This design was run with modified .lib files in place of the original ASAP7 PDK's. Gate delays, capacitances and power were changed (see the excerpt below), so these are not the results of the original ASAP7. The PDK's .lef, .gds and wire RC files are unchanged.

==> config.mk <==
export PLATFORM = asap7
export DESIGN_NAME = pipe_ctrl
export DESIGN_NICKNAME = d
export VERILOG_FILES = /design/src/rtl/pipe_ctrl.sv
export SDC_FILE = /design/constraint.sdc
export NUM_CORES = 1
export LEC_CHECK = 0
export BUFFER_PORTS_ARGS = -buffer_cell BUFx2_ASAP7_75t_R
export CAP_MARGIN = 30
export CORE_UTILIZATION = 38
export CORNER = TC
export CTS_BUF_LIST = BUFx8_ASAP7_75t_R
export CTS_CLUSTER_DIAMETER = 50
export DETAILED_ROUTE_END_ITERATION = 7
export PLACE_DENSITY = 0.63
export SYNTH_ARGS = -nofsm -noshare
export SYNTH_HDL_FRONTEND = slang
export SYNTH_SLANG_ARGS = --single-unit
export TC_NLDM_LIB_FILES = /design/modified/asap7sc7p5t_AO_RVT_TT_nldm_211120.lib /design/modified/asap7sc7p5t_INVBUF_RVT_TT_nldm_220122.lib /design/modified/asap7sc7p5t_OA_RVT_TT_nldm_211120.lib /design/modified/asap7sc7p5t_SIMPLE_RVT_TT_nldm_211120.lib /design/modified/asap7sc7p5t_SEQ_RVT_TT_nldm_220123.lib
export TNS_END_PERCENT = 1
==> constraint.sdc <==
# times in ps, capacitances in fF
create_clock -name clk -period 410 [get_ports clk]
set_input_delay 20.5 -clock clk [delete_from_list [all_inputs] [get_ports clk]]
set_output_delay 20.5 -clock clk [all_outputs]
set_load 5 [all_outputs]
==> src/rtl/pipe_ctrl.sv <==
// Pipeline sequencer for the 5-stage MIPS core: owns the PC and the FD/DE/EM/MW
// instruction, link-address and valid registers, and applies hazard-unit stall/flush
// controls and D-stage redirects. It also counts retirements and flags control misuse.
module pipe_ctrl #(
    parameter logic [31:0] RESET_PC  = 32'h0000_3000,
    parameter logic [31:0] NOP_INSTR = 32'h0000_0000
) (
    input  logic        clk,
    input  logic        rst_n,
    input  logic [31:0] imem_instr,
    input  logic        stall_pc,
    input  logic        stall_fd,
    input  logic        flush_de,
    input  logic        redirect_valid,
    input  logic [31:0] redirect_pc,
    output logic [31:0] pc,
    output logic [31:0] fd_instr,
    output logic [31:0] de_instr,
    output logic [31:0] em_instr,
    output logic [31:0] mw_instr,
    output logic [31:0] de_pc8,
    output logic [31:0] em_pc8,
    output logic [31:0] mw_pc8,
    output logic        fd_valid,
    output logic        de_valid,
    output logic        em_valid,
    output logic        mw_valid,
    output logic [31:0] retired_cnt,
    output logic        protocol_err
);

    localparam int unsigned XW = 32;

    logic [XW-1:0] pc_q, pc_d;
    logic [XW-1:0] fd_instr_q, fd_instr_d, fd_pc_q, fd_pc_d;
    logic          fd_valid_q, fd_valid_d;
    logic [XW-1:0] de_instr_q, de_instr_d, de_pc8_q, de_pc8_d;
    logic          de_valid_q, de_valid_d;
    logic [XW-1:0] em_instr_q, em_pc8_q, mw_instr_q, mw_pc8_q;
    logic          em_valid_q, mw_valid_q;
    logic [XW-1:0] retired_cnt_q, retired_cnt_d;
    logic          protocol_err_q, protocol_err_d;

    // Next-state for PC, FD and DE; stall outranks redirect, and the redirect never
    // touches FD, so the instruction fetched in the branch cycle is the delay slot.
    always_comb begin
        pc_d       = pc_q;
        fd_instr_d = fd_instr_q;
        fd_pc_d    = fd_pc_q;
        fd_valid_d = fd_valid_q;
        de_instr_d = fd_instr_q;
        de_pc8_d   = fd_pc_q + XW'(8);
        de_valid_d = fd_valid_q;

        if (!stall_pc) begin
            if (redirect_valid) pc_d = {redirect_pc[XW-1:2], 2'b00};
            else                pc_d = pc_q + XW'(4);
        end
        if (!stall_fd) begin
            fd_instr_d = imem_instr;
            fd_pc_d    = pc_q;
            fd_valid_d = 1'b1;
        end
        if (flush_de) begin
            de_instr_d = NOP_INSTR;
            de_pc8_d   = '0;
            de_valid_d = 1'b0;
        end
    end

    // Retirement count and sticky protocol-violation detection.
    always_comb begin
        retired_cnt_d  = retired_cnt_q;
        protocol_err_d = protocol_err_q;
        if (mw_valid_q) retired_cnt_d = retired_cnt_q + XW'(1);
        if (!((stall_pc == stall_fd) && (stall_fd == flush_de)))
            protocol_err_d = 1'b1;
        if (redirect_valid && !stall_pc && (redirect_pc[1:0] != 2'b00))
            protocol_err_d = 1'b1;
    end

    // All pipeline state; reset drops every stage at once without draining.
    always_ff @(posedge clk or negedge rst_n) begin
        if (!rst_n) begin
            pc_q           <= RESET_PC;
            fd_instr_q     <= NOP_INSTR;
            fd_pc_q        <= '0;
            fd_valid_q     <= 1'b0;
            de_instr_q     <= NOP_INSTR;
            de_pc8_q       <= '0;
            de_valid_q     <= 1'b0;
            em_instr_q     <= NOP_INSTR;
            em_pc8_q       <= '0;
            em_valid_q     <= 1'b0;
            mw_instr_q     <= NOP_INSTR;
            mw_pc8_q       <= '0;
            mw_valid_q     <= 1'b0;
            retired_cnt_q  <= '0;
            protocol_err_q <= 1'b0;
        end else begin
            pc_q           <= pc_d;
            fd_instr_q     <= fd_instr_d;
            fd_pc_q        <= fd_pc_d;
            fd_valid_q     <= fd_valid_d;
            de_instr_q     <= de_instr_d;
            de_pc8_q       <= de_pc8_d;
            de_valid_q     <= de_valid_d;
            em_instr_q     <= de_instr_q;
            em_pc8_q       <= de_pc8_q;
            em_valid_q     <= de_valid_q;
            mw_instr_q     <= em_instr_q;
            mw_pc8_q       <= em_pc8_q;
            mw_valid_q     <= em_valid_q;
            retired_cnt_q  <= retired_cnt_d;
            protocol_err_q <= protocol_err_d;
        end
    end

    assign pc           = pc_q;
    assign fd_instr     = fd_instr_q;
    assign de_instr     = de_instr_q;
    assign em_instr     = em_instr_q;
    assign mw_instr     = mw_instr_q;
    assign de_pc8       = de_pc8_q;
    assign em_pc8       = em_pc8_q;
    assign mw_pc8       = mw_pc8_q;
    assign fd_valid     = fd_valid_q;
    assign de_valid     = de_valid_q;
    assign em_valid     = em_valid_q;
    assign mw_valid     = mw_valid_q;
    assign retired_cnt  = retired_cnt_q;
    assign protocol_err = protocol_err_q;

endmodule
==> asap7_excerpts/config.mk <==
# From asap7/config.mk (excerpt)
# A value set with ?= is a default, which the design's own settings replace.
export DONT_USE_CELLS          = *x1p*_ASAP7* *xp*_ASAP7*
export DONT_USE_CELLS          += SDF* ICG*
export PLACE_DENSITY ?= 0.60
export MIN_ROUTING_LAYER       ?= M2
export MIN_CLK_ROUTING_LAYER   ?= M4
export MAX_ROUTING_LAYER       ?= M7
==> asap7_excerpts/tech.lef <==
# From asap7/lef/asap7_tech_1x_201209.lef (excerpt)
LAYER M1
  TYPE ROUTING ;
  DIRECTION VERTICAL ;
  PITCH 0.036 ;
  WIDTH 0.018 ;
END M1
LAYER M2
  TYPE ROUTING ;
  DIRECTION HORIZONTAL ;
  WIDTH 0.018 ;
  PITCH 0.045 0.036 ;
END M2
LAYER M3
  TYPE ROUTING ;
  DIRECTION VERTICAL ;
  PITCH 0.036 ;
  WIDTH 0.018 ;
END M3
LAYER M4
  TYPE ROUTING ;
  DIRECTION HORIZONTAL ;
  PITCH 0.048 ;
  WIDTH 0.024 ;
END M4
LAYER M5
  TYPE ROUTING ;
  DIRECTION VERTICAL ;
  PITCH 0.048 ;
  WIDTH 0.024 ;
END M5
LAYER M6
  TYPE ROUTING ;
  DIRECTION HORIZONTAL ;
  PITCH 0.064 ;
  WIDTH 0.032 ;
END M6
LAYER M7
  TYPE ROUTING ;
  DIRECTION VERTICAL ;
  PITCH 0.064 ;
  WIDTH 0.032 ;
  TYPE ROUTING ;
  DIRECTION VERTICAL ;
END M7
# From asap7/lef/asap7sc7p5t_28_R_1x_220121a.lef (excerpt)
SITE asap7sc7p5t
  CLASS CORE ;
  SIZE 0.054 BY 0.270 ;
END asap7sc7p5t
==> asap7_excerpts/setRC.tcl <==
# From asap7/setRC.tcl (excerpt)
# Resistance in kohm and capacitance in fF, per um of wire. Final timing uses extracted values instead.
set_layer_rc -layer M2 -resistance 4.62311E-02 -capacitance 1.84542E-01
set_layer_rc -layer M3 -resistance 3.63251E-02 -capacitance 1.53955E-01
set_layer_rc -layer M4 -resistance 2.03083E-02 -capacitance 1.89434E-01
set_layer_rc -layer M5 -resistance 1.93005E-02 -capacitance 1.71593E-01
set_layer_rc -layer M6 -resistance 1.18619E-02 -capacitance 1.76146E-01
set_layer_rc -layer M7 -resistance 1.25311E-02 -capacitance 1.47030E-01
set_wire_rc -signal -resistance 3.23151E-02 -capacitance 1.73323E-01
set_wire_rc -clock -resistance 5.13971E-02 -capacitance 1.44549E-01
==> asap7_excerpts/modified/cells.lib <==
/* modified .lib: these are not the original PDK's values */
/* An excerpt, not the whole library; the values are the modified ones that the flow read. It holds,
   for a selection of cell families, the type with the most total area after synthesis of the first
   run. It also covers part of the worst setup path after synthesis of the first run. Some of that
   path's arcs have their delay table, with only the index points near the path's slews and loads.
   The other tables are samples, cut to their first index points. Units and nominal conditions, the
   same in each file, are given once. Other cells, attributes and tables are omitted. */
/* /design/modified/asap7sc7p5t_AO_RVT_TT_nldm_211120.lib (modified) */
library (asap7sc7p5t_AO_RVT_TT_nldm_211120) {
  delay_model : table_lookup;
  capacitive_load_unit (1,ff);
  leakage_power_unit : "1pW";
  time_unit : "1ps";
  voltage_unit : "1V";
  input_threshold_pct_fall : 50;
  input_threshold_pct_rise : 50;
  nom_voltage : 0.7;
  output_threshold_pct_fall : 50;
  output_threshold_pct_rise : 50;
  slew_lower_threshold_pct_fall : 10;
  slew_lower_threshold_pct_rise : 10;
  slew_upper_threshold_pct_fall : 90;
  slew_upper_threshold_pct_rise : 90;
  lu_table_template (delay_template_7x7_x1) {
    variable_1 : input_net_transition;
    variable_2 : total_output_net_capacitance;
  }
  cell (AO21x1_ASAP7_75t_R) {
    area : 0.08748;
    leakage_power () {
      value : 115.266;
    }
    pin (Y) {
      direction : output;
      function : "(A1 * A2) + (B)";
      max_capacitance : 46.08;
    }
    pin (A1) {
      direction : input;
      capacitance : 0.606067;
    }
    pin (A2) {
      direction : input;
      capacitance : 0.621322;
    }
    pin (B) {
      direction : input;
      capacitance : 0.622103;
    }
  }
  cell (AOI211x1_ASAP7_75t_R) {
    area : 0.17496;
    pin (Y) {
      direction : output;
      function : "(!A1 * !B * !C) + (!A2 * !B * !C)";
      max_capacitance : 46.08;
      timing () {
        related_pin : "A2";
        timing_sense : negative_unate;
        timing_type : combinational;
        cell_rise (delay_template_7x7_x1) {
          index_1 ("5, 10, 20, 40");
          index_2 ("0.72, 1.44");
          values ( \
            "10.8795, 14.3744", \
            "11.8453, 15.3784", \
            "13.5145, 17.1025", \
            "15.7128, 19.8175" \
          );
        }
      }
    }
    pin (A1) {
      direction : input;
      capacitance : 0.895274;
    }
    pin (A2) {
      direction : input;
      capacitance : 0.986513;
    }
    pin (B) {
      direction : input;
      capacitance : 0.959932;
    }
    pin (C) {
      direction : input;
      capacitance : 1.05097;
    }
  }
}
/* /design/modified/asap7sc7p5t_INVBUF_RVT_TT_nldm_220122.lib (modified) */
library (asap7sc7p5t_INVBUF_RVT_TT_nldm_211120) {
  lu_table_template (delay_template_7x7_x1) {
    variable_1 : input_net_transition;
    variable_2 : total_output_net_capacitance;
  }
  power_lut_template (power_template_7x7_x1) {
    variable_1 : input_transition_time;
    variable_2 : total_output_net_capacitance;
  }
  cell (BUFx2_ASAP7_75t_R) {
    area : 0.0729;
    leakage_power () {
      value : 137.79;
    }
    pin (Y) {
      direction : output;
      function : "A";
      max_capacitance : 92.16;
    }
    pin (A) {
      direction : input;
      capacitance : 0.523593;
    }
  }
  cell (BUFx3_ASAP7_75t_R) {
    area : 0.08748;
    pin (Y) {
      direction : output;
      function : "A";
      max_capacitance : 92.16;
      timing () {
        related_pin : "A";
        timing_sense : positive_unate;
        timing_type : combinational;
        cell_fall (delay_template_7x7_x1) {
          index_1 ("5, 10, 20");
          index_2 ("2.88, 5.76");
          values ( \
            "12.2634, 14.7065", \
            "13.3682, 15.8103", \
            "15.7537, 18.1823" \
          );
        }
      }
    }
    pin (A) {
      direction : input;
      capacitance : 0.616998;
    }
  }
  cell (INVx1_ASAP7_75t_R) {
    area : 0.04374;
    leakage_power () {
      value : 37.3459;
    }
    pin (Y) {
      direction : output;
      function : "!A";
      max_capacitance : 46.08;
      timing () {
        related_pin : "A";
        timing_sense : negative_unate;
        timing_type : combinational;
        cell_rise (delay_template_7x7_x1) {
          index_1 ("5, 10");
          index_2 ("0.72, 1.44, 2.88");
          values ( \
            "5.66386, 8.06982, 12.7719", \
            "7.13348, 9.52504, 14.1966" \
          );
        }
      }
      internal_power () {
        related_pin : "A";
        rise_power (power_template_7x7_x1) {
          index_1 ("5, 10, 20");
          index_2 ("0.72, 1.44, 2.88");
          values ( \
            "0.0778086, 0.0798445, 0.0812198", \
            "0.0743917, 0.0763123, 0.0769005", \
            "0.0731936, 0.0744077, 0.0768211" \
          );
        }
      }
    }
    pin (A) {
      direction : input;
      capacitance : 0.539337;
    }
  }
}
/* /design/modified/asap7sc7p5t_OA_RVT_TT_nldm_211120.lib (modified) */
library (asap7sc7p5t_OA_RVT_TT_nldm_211120) {
  lu_table_template (delay_template_7x7_x1) {
    variable_1 : input_net_transition;
    variable_2 : total_output_net_capacitance;
  }
  power_lut_template (power_template_7x7_x1) {
    variable_1 : input_transition_time;
    variable_2 : total_output_net_capacitance;
  }
  cell (OA21x2_ASAP7_75t_R) {
    area : 0.10206;
    leakage_power () {
      value : 133.367;
    }
    pin (Y) {
      direction : output;
      function : "(A1 * B) + (A2 * B)";
      max_capacitance : 92.16;
      timing () {
        related_pin : "A1";
        timing_sense : positive_unate;
        timing_type : combinational;
        cell_rise (delay_template_7x7_x1) {
          index_1 ("5, 10");
          index_2 ("1.44, 2.88");
          values ( \
            "19.3521, 22.7357", \
            "20.7475, 24.1287" \
          );
        }
      }
      internal_power () {
        related_pin : "B";
        when : "(!A1 * A2)";
        rise_power (power_template_7x7_x1) {
          index_1 ("5, 10");
          index_2 ("1.44, 2.88");
          values ( \
            "0.132157, 0.138543", \
            "0.129339, 0.135533" \
          );
        }
      }
    }
    pin (A1) {
      direction : input;
      capacitance : 0.654527;
    }
    pin (A2) {
      direction : input;
      capacitance : 0.690171;
    }
    pin (B) {
      direction : input;
      capacitance : 0.675732;
    }
  }
}
/* /design/modified/asap7sc7p5t_SIMPLE_RVT_TT_nldm_211120.lib (modified) */
library (asap7sc7p5t_SIMPLE_RVT_TT_nldm_211120) {
  lu_table_template (delay_template_7x7_x1) {
    variable_1 : input_net_transition;
    variable_2 : total_output_net_capacitance;
  }
  cell (AND2x2_ASAP7_75t_R) {
    area : 0.08748;
    leakage_power () {
      value : 77.8887;
    }
    pin (Y) {
      direction : output;
      function : "(A * B)";
      max_capacitance : 92.16;
      timing () {
        related_pin : "A";
        timing_sense : positive_unate;
        timing_type : combinational;
        cell_rise (delay_template_7x7_x1) {
          index_1 ("5, 10");
          index_2 ("1.44, 2.88, 5.76");
          values ( \
            "15.5011, 18.3594, 23.3256", \
            "16.4673, 19.3171, 24.3024" \
          );
        }
      }
    }
    pin (A) {
      direction : input;
      capacitance : 0.372161;
    }
    pin (B) {
      direction : input;
      capacitance : 0.405268;
    }
  }
  cell (NAND2x1_ASAP7_75t_R) {
    area : 0.08748;
    leakage_power () {
      value : 96.7096;
    }
    pin (Y) {
      direction : output;
      function : "(!A) + (!B)";
      max_capacitance : 46.08;
      timing () {
        related_pin : "A";
        timing_sense : negative_unate;
        timing_type : combinational;
        cell_rise (delay_template_7x7_x1) {
          index_1 ("5, 10, 20");
          index_2 ("0.72, 1.44, 2.88");
          values ( \
            "9.33939, 12.0072, 17.2105", \
            "10.8833, 13.6386, 18.8246", \
            "14.1756, 16.879, 22.1293" \
          );
        }
      }
    }
    pin (A) {
      direction : input;
      capacitance : 0.821852;
    }
    pin (B) {
      direction : input;
      capacitance : 0.821975;
    }
  }
  cell (NOR2x1_ASAP7_75t_R) {
    area : 0.08748;
    leakage_power () {
      value : 71.3946;
    }
    pin (Y) {
      direction : output;
      function : "(!A * !B)";
      max_capacitance : 46.08;
      timing () {
        related_pin : "A";
        timing_sense : negative_unate;
        timing_type : combinational;
        cell_rise (delay_template_7x7_x1) {
          index_1 ("5, 10");
          index_2 ("0.72, 1.44");
          values ( \
            "10.0658, 13.1087", \
            "11.6966, 14.7635" \
          );
        }
      }
    }
    pin (A) {
      direction : input;
      capacitance : 1.12152;
    }
    pin (B) {
      direction : input;
      capacitance : 1.13924;
    }
  }
  cell (OR3x1_ASAP7_75t_R) {
    area : 0.08748;
    leakage_power () {
      value : 104.714;
    }
    pin (Y) {
      direction : output;
      function : "(A) + (B) + (C)";
      max_capacitance : 46.08;
    }
    pin (A) {
      direction : input;
      capacitance : 0.473207;
    }
    pin (B) {
      direction : input;
      capacitance : 0.44245;
    }
    pin (C) {
      direction : input;
      capacitance : 0.442678;
    }
  }
  cell (OR4x1_ASAP7_75t_R) {
    area : 0.10206;
    pin (Y) {
      direction : output;
      function : "(A) + (B) + (C) + (D)";
      max_capacitance : 46.08;
      timing () {
        related_pin : "B";
        timing_sense : positive_unate;
        timing_type : combinational;
        cell_fall (delay_template_7x7_x1) {
          index_1 ("20, 40, 80");
          index_2 ("1.44, 2.88, 5.76");
          values ( \
            "26.2106, 30.3651, 37.3237", \
            "29.1256, 33.3056, 40.2564", \
            "33.8069, 38.1084, 45.254" \
          );
        }
      }
      timing () {
        related_pin : "D";
        timing_sense : positive_unate;
        timing_type : combinational;
        cell_fall (delay_template_7x7_x1) {
          index_1 ("5, 10");
          index_2 ("1.44, 2.88, 5.76");
          values ( \
            "25.6692, 29.8265, 36.7871", \
            "26.298, 30.4546, 37.4176" \
          );
        }
      }
    }
    pin (A) {
      direction : input;
      capacitance : 0.47694;
    }
    pin (B) {
      direction : input;
      capacitance : 0.441484;
    }
    pin (C) {
      direction : input;
      capacitance : 0.438222;
    }
    pin (D) {
      direction : input;
      capacitance : 0.453786;
    }
  }
  cell (OR5x1_ASAP7_75t_R) {
    area : 0.11664;
    pin (Y) {
      direction : output;
      function : "(A) + (B) + (C) + (D) + (E)";
      max_capacitance : 46.08;
      timing () {
        related_pin : "A";
        timing_sense : positive_unate;
        timing_type : combinational;
        cell_fall (delay_template_7x7_x1) {
          index_1 ("40, 80, 160");
          index_2 ("2.88, 5.76");
          values ( \
            "35.7043, 43.2898", \
            "41.6489, 49.248", \
            "50.0553, 57.6798" \
          );
        }
      }
      timing () {
        related_pin : "E";
        timing_sense : positive_unate;
        timing_type : combinational;
        cell_fall (delay_template_7x7_x1) {
          index_1 ("10, 20, 40");
          index_2 ("0.72, 1.44, 2.88");
          values ( \
            "29.314, 32.1621, 36.7522", \
            "30.5013, 33.3528, 37.9391", \
            "32.5366, 35.3967, 39.9765" \
          );
        }
      }
    }
    pin (A) {
      direction : input;
      capacitance : 0.413329;
    }
    pin (B) {
      direction : input;
      capacitance : 0.375734;
    }
    pin (C) {
      direction : input;
      capacitance : 0.374405;
    }
    pin (D) {
      direction : input;
      capacitance : 0.374909;
    }
    pin (E) {
      direction : input;
      capacitance : 0.404755;
    }
  }
  cell (TIEHIx1_ASAP7_75t_R) {
    area : 0.04374;
    leakage_power () {
      value : 0.990821;
    }
    pin (H) {
      direction : output;
      function : "1";
    }
  }
  cell (XNOR2x2_ASAP7_75t_R) {
    area : 0.16038;
    leakage_power () {
      value : 231.806;
    }
    pin (Y) {
      direction : output;
      function : "(A * B) + (!A * !B)";
      max_capacitance : 92.16;
      timing () {
        related_pin : "A";
        timing_sense : positive_unate;
        timing_type : combinational;
        when : "B";
        cell_rise (delay_template_7x7_x1) {
          index_1 ("5, 10");
          index_2 ("1.44, 2.88");
          values ( \
            "20.5566, 24.0258", \
            "21.6404, 25.1092" \
          );
        }
      }
    }
    pin (A) {
      direction : input;
      capacitance : 1.00183;
    }
    pin (B) {
      direction : input;
      capacitance : 0.968558;
    }
  }
}
/* /design/modified/asap7sc7p5t_SEQ_RVT_TT_nldm_220123.lib (modified) */
library (asap7sc7p5t_SEQ_RVT_TT_nldm_220123) {
  lu_table_template (delay_template_7x7) {
    variable_1 : input_net_transition;
    variable_2 : total_output_net_capacitance;
  }
  power_lut_template (passive_power_template_7x1) {
    variable_1 : input_transition_time;
  }
  cell (DFFASRHQNx1_ASAP7_75t_R) {
    area : 0.37908;
    leakage_power () {
      value : 233.73;
    }
    pin (QN) {
      direction : output;
      function : "IQN";
      max_capacitance : 46.08;
      timing () {
        related_pin : "CLK";
        timing_sense : non_unate;
        timing_type : rising_edge;
        cell_fall (delay_template_7x7) {
          index_1 ("5, 10");
          index_2 ("1.44, 2.88, 5.76");
          values ( \
            "53.4824, 61.8388, 74.1937", \
            "55.0693, 63.4298, 75.7845" \
          );
        }
      }
    }
    pin (CLK) {
      direction : input;
      capacitance : 0.370319;
      internal_power () {
        when : "(!D * !RESETN * !SETN * !QN)";
        rise_power (passive_power_template_7x1) {
          index_1 ("5, 10");
          values ( \
            "0.19225, 0.190158" \
          );
        }
      }
    }
    pin (D) {
      direction : input;
      capacitance : 0.449343;
    }
    pin (RESETN) {
      direction : input;
      capacitance : 0.591832;
    }
    pin (SETN) {
      direction : input;
      capacitance : 0.86356;
    }
    ff (IQN,IQNN) {
      clear : "!SETN";
      clocked_on : "CLK";
      next_state : "!D";
      preset : "!RESETN";
    }
  }
}
Results with the modified .lib:
# After elaboration in Yosys (flattened, before gate mapping)

Index checks and enable logic that the tools add are counted.

Register bits: 325
Input bits: 70
Output and inout bits: 293
Logic and storage cells: 32

$add $sub $neg: 3
Eq/ne operators: 3
Mux-type cells: 6
Reduce and logical (&&, ||, !) cells: 5

Operators by type and width:

| operator                | count |
|---|---|
| $mux W32                | 3 |
| $add A32 B1 Y32 const B | 1 |
| $add A32 B3 Y32 const B | 1 |
| $add A32 B4 Y32 const B | 1 |
| $logic_and A1 B1 Y1     | 3 |
| $mux W1                 | 3 |
| $eq A1 B1 Y1            | 2 |
| $ne A2 B1 Y1 const B    | 1 |
| $reduce_bool A2 Y1      | 1 |
| $logic_not A1 Y1        | 1 |

# Logic depth before layout (Yosys ltp)

Gate-level depths: netlist of the first run.

Depth after elaboration: 4
Mapped depth: 9
Mapped depth without buffers: 6

# Worst setup path before layout of the first run

No wires, ideal clock.

Kind: flip-flop to flip-flop
From: reg fd_pc_q[3]
To: reg de_pc8_q[28] (netlist: de_pc8[28])
Setup time: 23.1 ps
Required time: 386.9 ps
Buffers on the path: 1
Cell stages (with the launch flop): 8
Data arrival time: 237.5 ps
Slack: 149.4 ps
Clock period less this slack: 260.6 ps
Cell sequence: DFFASRHQNx1 -> OR5x1 -> OR4x1 -> OR2x2 -> BUFx3 -> OR4x1 -> OR5x1 -> AOI211x1

Cells in the longest elaborated chain, start to end: 2

Ends and longest elaborated chain:

| element                  | RTL line | source |
|---|---|---|
| start: declaration       | 35       | `logic [XW-1:0] fd_instr_q, fd_instr_d, fd_pc_q, fd_pc_d;` |
| start signal: assignment | 103      | `fd_pc_q <= fd_pc_d;` |
| $add A32 B4 Y32          | 52       | `de_pc8_d = fd_pc_q + XW'(8);` |
| $mux W32                 | 64       | `if (flush_de) begin` |
| net de_pc8_d[28]         | 37       | `logic [XW-1:0] de_instr_q, de_instr_d, de_pc8_q, de_pc8_d;` |
| end signal: assignment   | 106      | `de_pc8_q <= de_pc8_d;` |
| end: declaration         | 37       |  |

The timed path passes the listed nets, and every way through them passes these cells.
A chain may end at the register's enable or synchronous reset.

# Final worst setup path of the first run

Ends and elaborated chain as after synthesis.

# Cells and area after synthesis of the first run, for the excerpt's cell types

Cells by type:

| library cell     | count | area (sq um) |
|---|---|---|
| DFFASRHQNx1      | 318   | 120.547 |
| INVx1            | 307   | 13.428 |
| OA21x2           | 50    | 5.103 |
| AO21x1           | 58    | 5.074 |
| AND2x2           | 52    | 4.549 |
| NAND2x1          | 45    | 3.937 |
| NOR2x1           | 45    | 3.937 |
| OR3x1            | 41    | 3.587 |
| BUFx2            | 43    | 3.135 |
| XNOR2x2          | 18    | 2.887 |
| OR4x1            | 24    | 2.449 |
| OR5x1            | 16    | 1.866 |
| AOI211x1         | 3     | 0.525 |
| BUFx3            | 2     | 0.175 |
| TIEHIx1          | 1     | 0.044 |
| other types (15) | 116   | 13.414 |
| all cells        | 1,139 | 184.656 |

# Worst setup path after synthesis of the first run, arc by arc

No wires, ideal clock.

Kind: flip-flop to flip-flop
Clock arrival at the launching flip-flop: 0.0 ps

Arcs:

| library cell | arc       | edge in and out | input transition (ps) | fanout | load (fF) | arc delay (ps) |
|---|---|---|---|---|---|---|
| DFFASRHQNx1  | CLK to QN | rise to fall    | 0.0                   | 6      | 4.28      | 66.3 |
| OR5x1        | A to Y    | fall to fall    | 43.3                  | 7      | 3.42      | 37.6 |
| OR4x1        | B to Y    | fall to fall    | 22.1                  | 5      | 2.55      | 29.7 |
| OR2x2        | B to Y    | fall to fall    | 16.8                  | 1      | 0.62      | 15.3 |
| BUFx3        | A to Y    | fall to fall    | 5.3                   | 6      | 4.65      | 13.8 |
| OR4x1        | D to Y    | fall to fall    | 9.8                   | 4      | 2.94      | 30.6 |
| OR5x1        | E to Y    | fall to fall    | 18.4                  | 2      | 1.40      | 33.0 |
| AOI211x1     | A2 to Y   | fall to rise    | 13.5                  | 1      | 0.45      | 11.1 |

Data arrival time: 237.5 ps
Required time: 386.9 ps
Slack: 149.4 ps

Results with the modified .lib:
==> reports/results.tsv, run 1 <==
metric	value	unit
TritonRoute pass-1 iters	4	
Detail Route Antenna Nets	0	
Post-Syn Area	184.7	um^2
Yosys reg bits	318	
Hold/Removal Path Class	primary input to async pin	
DP HPWL	3.143	mm
ratio of cells with drive above 1 in the final layout	35.85	%
filler cell count	2473	
Max VDD drop	0.004530	V
Synth Instances	1139	
design area	244.7	um^2
fmax	3.715	GHz
CTS tree	built	
Placeable Area	480.7	um^2
nature of the critical path endpoint	flop	
Synth top area share	65.28	%
via-per-instance ratio	6.057	
Initial Util	38.42	%
vias in the first global route	11957	
M4 wire len	428	um
Num Clock Sinks	318	
post-synthesis area per instance	0.1621	um^2
Final Critical Period	269.2	ps
Die Span X	24.04	um
Placer Congestion	0.5361	
final core occ	50.90	%
aggregate negative setup slack	0	ps
worst-path fanout max	7	
top cells by area, synth	DFFASRHQNx1 (65%), INVx1 (7.3%), OA21x2 (2.8%)	
Final Hold Vio Count	0	
M2 Track Usage GR	19.27	%
M3 wire length	2.040	mm
Critical Setup Path Class	flop to flop	
dpl cell area	227.4	um^2
Power Dens Cells	7552	nW/um^2
LEAKAGE	135.9	nW
skew final	3.534	ps
period utilization	65.65	%
die area	578.1	um^2
WL final	4.214	mm
GRT M4 Usage	2.827	%
largest net degree at the start of global routing	111	
# port buffers	360	
RSZ-0062 raised after global routing	no	
crit start category	flop	
clk buf depth	3	
total CTS buffers	37	
Slew headroom	39.15	%
Synth-to-Final Area Change	32.50	%
GRT Residual Overflow	0	
first-pass GRT wire length	6.481	mm
Post-route DRC	0	
ys async rst share	100.0	%
M3 GRT Util	17.43	%
Final nets	2009	
Pins Over Slew Limit	0	
Max Cap Viol	0	
Synth Flop Type	DFFASRHQNx1	
CP required	440	ps
routed len/inst	1.982	um
total track usage	8.674	%
M2 Wirelength	1.509	mm
Die Y	24.04	um
Cell variety after synth	30	
Post-synth top cells	DFFASRHQNx1 (318), INVx1 (307), AO21x1 (58), AND2x2 (52), OA21x2 (50)	
I/O pins	363	
clock root buffer	BUFx8	
Finish-stage setup viols	0	
Resized cells post-CTS	0	
critical path arrival	299	ps
Tightest Pin Transition	194.7	ps
post-synthesis sequential area ratio	65.28	%
global routing's busiest layer	M2	
diode count	0	
H-tree depth	2	
yosys warns	1	
Row Count	81	
count leader, synth	DFFASRHQNx1	
Synth area leader	DFFASRHQNx1	
Clock transition at path regs	9	ps
status	finished, final reports clean	
worst hold margin	0.2699	ps
vias	12877	
initial DRC count	265	
worst-skew pair later-pin latency	52	ps
final timing paths:
path                       cells after the start  slack, ps                    from                endpoint
setup / recovery                               6        141  fd_pc_q[3]$_DFFE_PN0N_    de_pc8[28]$_DFF_PN0_
hold / removal                                 3        0.3                   rst_n  de_instr[29]$_DFF_PN0_
setup reg to reg                               6        141  fd_pc_q[3]$_DFFE_PN0N_    de_pc8[28]$_DFF_PN0_
hold reg to reg                                1         40   de_instr[1]$_DFF_PN0_   em_instr[1]$_DFF_PN0_
max in group asynchronous                      4        290                   rst_n      de_valid$_DFF_PN0_
min in group clk                               4          3         redirect_pc[30]      pc[30]$_DFFE_PN0N_
cells by family (layout without fill, tap and decap cells):
family	after synthesis	count (layout)	share of synthesized area, %
AO/OA/AOI/OAI	178	178	10.36
XOR/XNOR	26	26	2.258
buffers and inverters	352	858	9.064
flip-flops	318	318	65.28
other	2	321	0.04737
AND/OR/NAND/NOR	263	263	12.99
repair_timing:
| item | in CTS | in global routing |
|---|---|---|
| hold buffers | 105 | 11 |
| setup buffers | 0 | 0 |
| endpoints found under the hold margin | 97 | 11 |
per-layer routing:
| layer | up-vias | part of all wire [%] |
|---|---|---|
| M6 | 0 | 0 |
| M4 | 261 | 10 |
| M1 | 4749 | - |
| M7 | - | 0 |
| M2 | 7033 | 36 |
| M5 | 0 | 5.6 |
| M3 | 834 | 48 |
area by class of cell:
| class | count | area, um^2 | area share, % |
|---|---|---|---|
| flip-flops and latches | 318 | 120.5 | 49.27 |
| inverters | 307 | 13.43 | 5.488 |
| multi-input cells | 467 | 47.28 | 19.33 |
| tie cells | 321 | 14.04 | 5.739 |
| clock inverters | 20 | 1.079 | 0.4410 |
| repair buffers | 487 | 35.87 | 14.66 |
| clock buffers | 44 | 7.698 | 3.146 |
| well taps | 162 | 4.724 | 1.931 |
worst max-delay path, cell delays in order, from the launching register on:
cell         delay, ps
DFFASRHQNx1         71
OR5x1               41
OR4x1               33
OR2x2               22
OR4x1               32
OR5x1               34
AOI211x1            12
flip-flops by register name, summed over array words and instances, names as in the netlist, 31 cells and up:
name         count
em_instr        32
mw_pc8          31
de_pc8          31
em_pc8          31
fd_instr        32
mw_instr        32
retired_cnt     32
de_instr        32
power by group:
| part | internal, mW | total, mW | switching, mW |
|---|---|---|---|
| sequential | 0.579 | 0.640 | 0.0616 |
| clock | 0.422 | 0.704 | 0.281 |
| combinational | 0.189 | 0.504 | 0.315 |
cells in the final DEF, fill, tap and decap left out:
cell	instances
AO22x1	12
INVx2	4
AOI211x1	3
BUFx2	475
INVx5	1
OA22x2	6
OAI21x1	20
AO221x1	1
XOR2x2	8
AOI22x1	6
OA21x2	50
OR2x2	20
AOI21x1	6
AND3x1	17
NAND2x1	45
AO21x1	58
OR5x1	16
BUFx8	44
OA211x2	11
BUFx4	1
NOR3x1	2
OR4x1	24
OR3x1	41
DFFASRHQNx1	318
AND4x1	1
INVx3	3
AO32x1	3
TIELOx1	3
AND2x2	52
NOR2x1	45
TIEHIx1	318
BUFx6f	3
BUFx3	8
OAI22x1	2
XNOR2x2	18
INVx1	319
metrics by stage:
stage	worst slack, ps	instances	total power, mW
2_1_floorplan	149.4	1458	0.9629
3_3_place_gp	145.3	1946	1.129
3_5_place_dp	142.9	1946	1.132
4_1_cts	142.2	2115	1.863
5_1_grt	135.3	2126	1.923
6_report	140.8	2126	1.848
No activity file was read; power rests on OpenSTA's default activity.
==> run 2, diff against run 1 <==
--- a/config.mk
+++ b/config.mk
@@ -12,7 +12,7 @@
 export CTS_BUF_LIST = BUFx8_ASAP7_75t_R
 export CTS_CLUSTER_DIAMETER = 50
 export DETAILED_ROUTE_END_ITERATION = 7
-export PLACE_DENSITY = 0.63
+export PLACE_DENSITY = 0.66
 export SYNTH_ARGS = -nofsm -noshare
 export SYNTH_HDL_FRONTEND = slang
 export SYNTH_SLANG_ARGS = --single-unit
==> constraint.sdc (replaced) <==
# times in ps, capacitances in fF
create_clock -name clk -period 240 [get_ports clk]
set_input_delay 12 -clock clk [delete_from_list [all_inputs] [get_ports clk]]
set_output_delay 12 -clock clk [all_outputs]
set_load 5 [all_outputs]
Results with the modified .lib:
==> run 2 against run 1 <==
  * Sequential share of layout area fell by 1.6 points
  * First-iteration DRC count fell by 24%
  * Register-to-register slack got worse by 140 ps
  * Clock power rose by 69%
  * Design area rose by 3.4%
  * Fmax rose by 14%
  * Via count rose by 3.2%
  * Sequential power rose by 67%
  * Critical path type unchanged
==> reports/results.tsv, run 2 (synthesis gave the netlist of run 1 again) <==
metric	value	unit
status	finished, final reports clean	
Max Used Layer	M5	
nature of the critical path endpoint	flop	
Resized cells post-CTS	0	
Slew headroom	40.13	%
Num Clock Sinks	318	
TritonRoute pass-1 iters	4	
most common cell after layout, fill and taps aside	BUFx2	
via-per-instance ratio	5.983	
Buf+Inv Stages, Crit Path	1	
Final Critical Period	235.3	ps
Max stage delay on crit path	66	ps
total track usage	8.995	%
Switching Fraction	35.03	%
Synth-to-Final Area Change	36.95	%
dpl cell area	233.0	um^2
NetSw	1.127	mW
Finish-stage setup viols	0	
clk buf depth	3	
diode count	0	
CP required	275	ps
RSZ-0062 raised after global routing	no	
commonest non-fill, non-tap cells in the layout	BUFx2 (513), DFFASRHQNx1 (318), TIEHIx1 (318), INVx1 (316), BUFx3 (66)	
# port buffers	360	
routed len/inst	1.950	um
Max Cap Viol	0	
ratio of cells with drive above 1 in the final layout	38.98	%
Clock transition at path regs	9	ps
M4 wire len	467	um
Internal Power	2.091	mW
first-pass GRT wire length	6.722	mm
M2 Wirelength	1.499	mm
Placer Congestion	0.5485	
worst-path fanout max	5	
Placeable Area	480.7	um^2
LEAKAGE	147.9	nW
fmax	4.250	GHz
Final nets	2109	
critical path arrival	270	ps
Comb pwr share	29.9	%
worst-skew pair later-pin latency	51	ps
min setup slack post-route	4.701	ps
worst-path cell chain	OR3x1, OR4x1, OR2x2, OR5x1, OA21x2, OAI22x1, BUFx2	
die area	578.1	um^2
total CTS buffers	37	
vias in the first global route	12573	
Detail Route Antenna Nets	0	
critical path's slowest cell	DFFASRHQNx1	
vias	13295	
Reg power frac	33.2	%
Row Count	81	
Largest delay share family, worst path	simple AND/OR/NAND/NOR gates	
Critical Setup Path Class	flop to flop	
Max VDD drop	0.007924	V
Tightest Pin Transition	191.6	ps
crit start category	flop	
Post-route DRC	0	
largest net degree at the start of global routing	95	
Place WS	7.573	ps
skew final	3.318	ps
DP HPWL	3.274	mm
M3 wire length	2.135	mm
design area	252.9	um^2
GRT Residual Overflow	0	
CTS tree	built	
Hold/Removal Path Class	primary input to flop	
Die Span X	24.04	um
I/O pins	363	
H-tree depth	2	
Pins Over Slew Limit	0	
Initial Util	38.42	%
Final Hold Vio Count	0	
clock root buffer	BUFx8	
WL final	4.333	mm
initial DRC count	201	
Power Dens Cells	12730	nW/um^2
clock network power share	36.9	%
period utilization	98.04	%
final core occ	52.61	%
Die Y	24.04	um
[run 2: cell types whose count changed in the layout (fill, tap and decap cells not counted)]
cell,change
BUFx3,+58
INVx1,-3
BUFx2,+38
INVx2,-1
INVx5,-1
BUFx6f,+4
INVx4,+1
[run 2: path summary, 6_finish.rpt]
kind,cells after the start,from,to,slack [ps]
setup / recovery,7,pc[7]$_DFFE_PN0N_,pc[28]$_DFFE_PN0N_,5
setup reg to reg,7,pc[7]$_DFFE_PN0N_,pc[28]$_DFFE_PN0N_,5
min in group asynchronous,5,rst_n,de_pc8[2]$_DFF_PN0_,7
hold reg to reg,1,de_pc8[14]$_DFF_PN0_,em_pc8[14]$_DFF_PN0_,40
max in group asynchronous,5,rst_n,pc[13]$_DFFE_PN1N_,136
hold / removal,4,flush_de,de_instr[22]$_DFF_PN0_,2
[run 2: tightest hold or removal path: stages]
cell and delay (ps):
BUFx2 9, BUFx2 10, BUFx2 20, NOR2x1 13
[run 2: layer usage]
layer  GRT usage [%]  up-vias
M1                 -     4945
M2             19.58     7187
M3             18.55      899
M4             3.293      264
M5             2.875        0
M6                 0        0
M7                 0        -
[run 2: final cells by class]
class / count / area (um^2)
repair buffers: 587 / 44.29
well taps: 162 / 4.724
flip-flops and latches: 318 / 120.5
fillers: 2491 / 227.8
inverters: 307 / 13.43
clock buffers: 44 / 7.698
multi-input cells: 467 / 47.28
tie cells: 321 / 14.04
clock inverters: 16 / 0.8748
[run 2: power groups by stage]
| stage | Combinational [mW] | Sequential (mW) | Clock [mW] |
|---|---|---|---|
| after detailed placement | 0.907 | 1.08 | 0 |
| after floorplan | 0.556 | 1.09 | 0 |
| after global placement | 0.904 | 1.08 | 0 |
| after global routing | 1.01 | 1.08 | 1.27 |
| final | 0.963 | 1.07 | 1.19 |
| after CTS | 0.964 | 1.07 | 1.21 |
[run 2: metrics by stage]
stage,total power [mW],setup TNS [ps],hold slack (ps),cells
final,3.219,0,1.701,2222
after global routing,3.350,0,0.2650,2222
after CTS,3.244,0,0.2362,2221
after detailed placement,1.988,0,26.45,2007
after global placement,1.981,0,26.18,2007
after floorplan,1.645,-82.58,-12.53,1458
[run 2: repair_timing]
item	CTS	global route
hold buffers	154	0
setup buffers	0	1
endpoints found under the setup margin	0	1
hold endpoints to repair	123	0
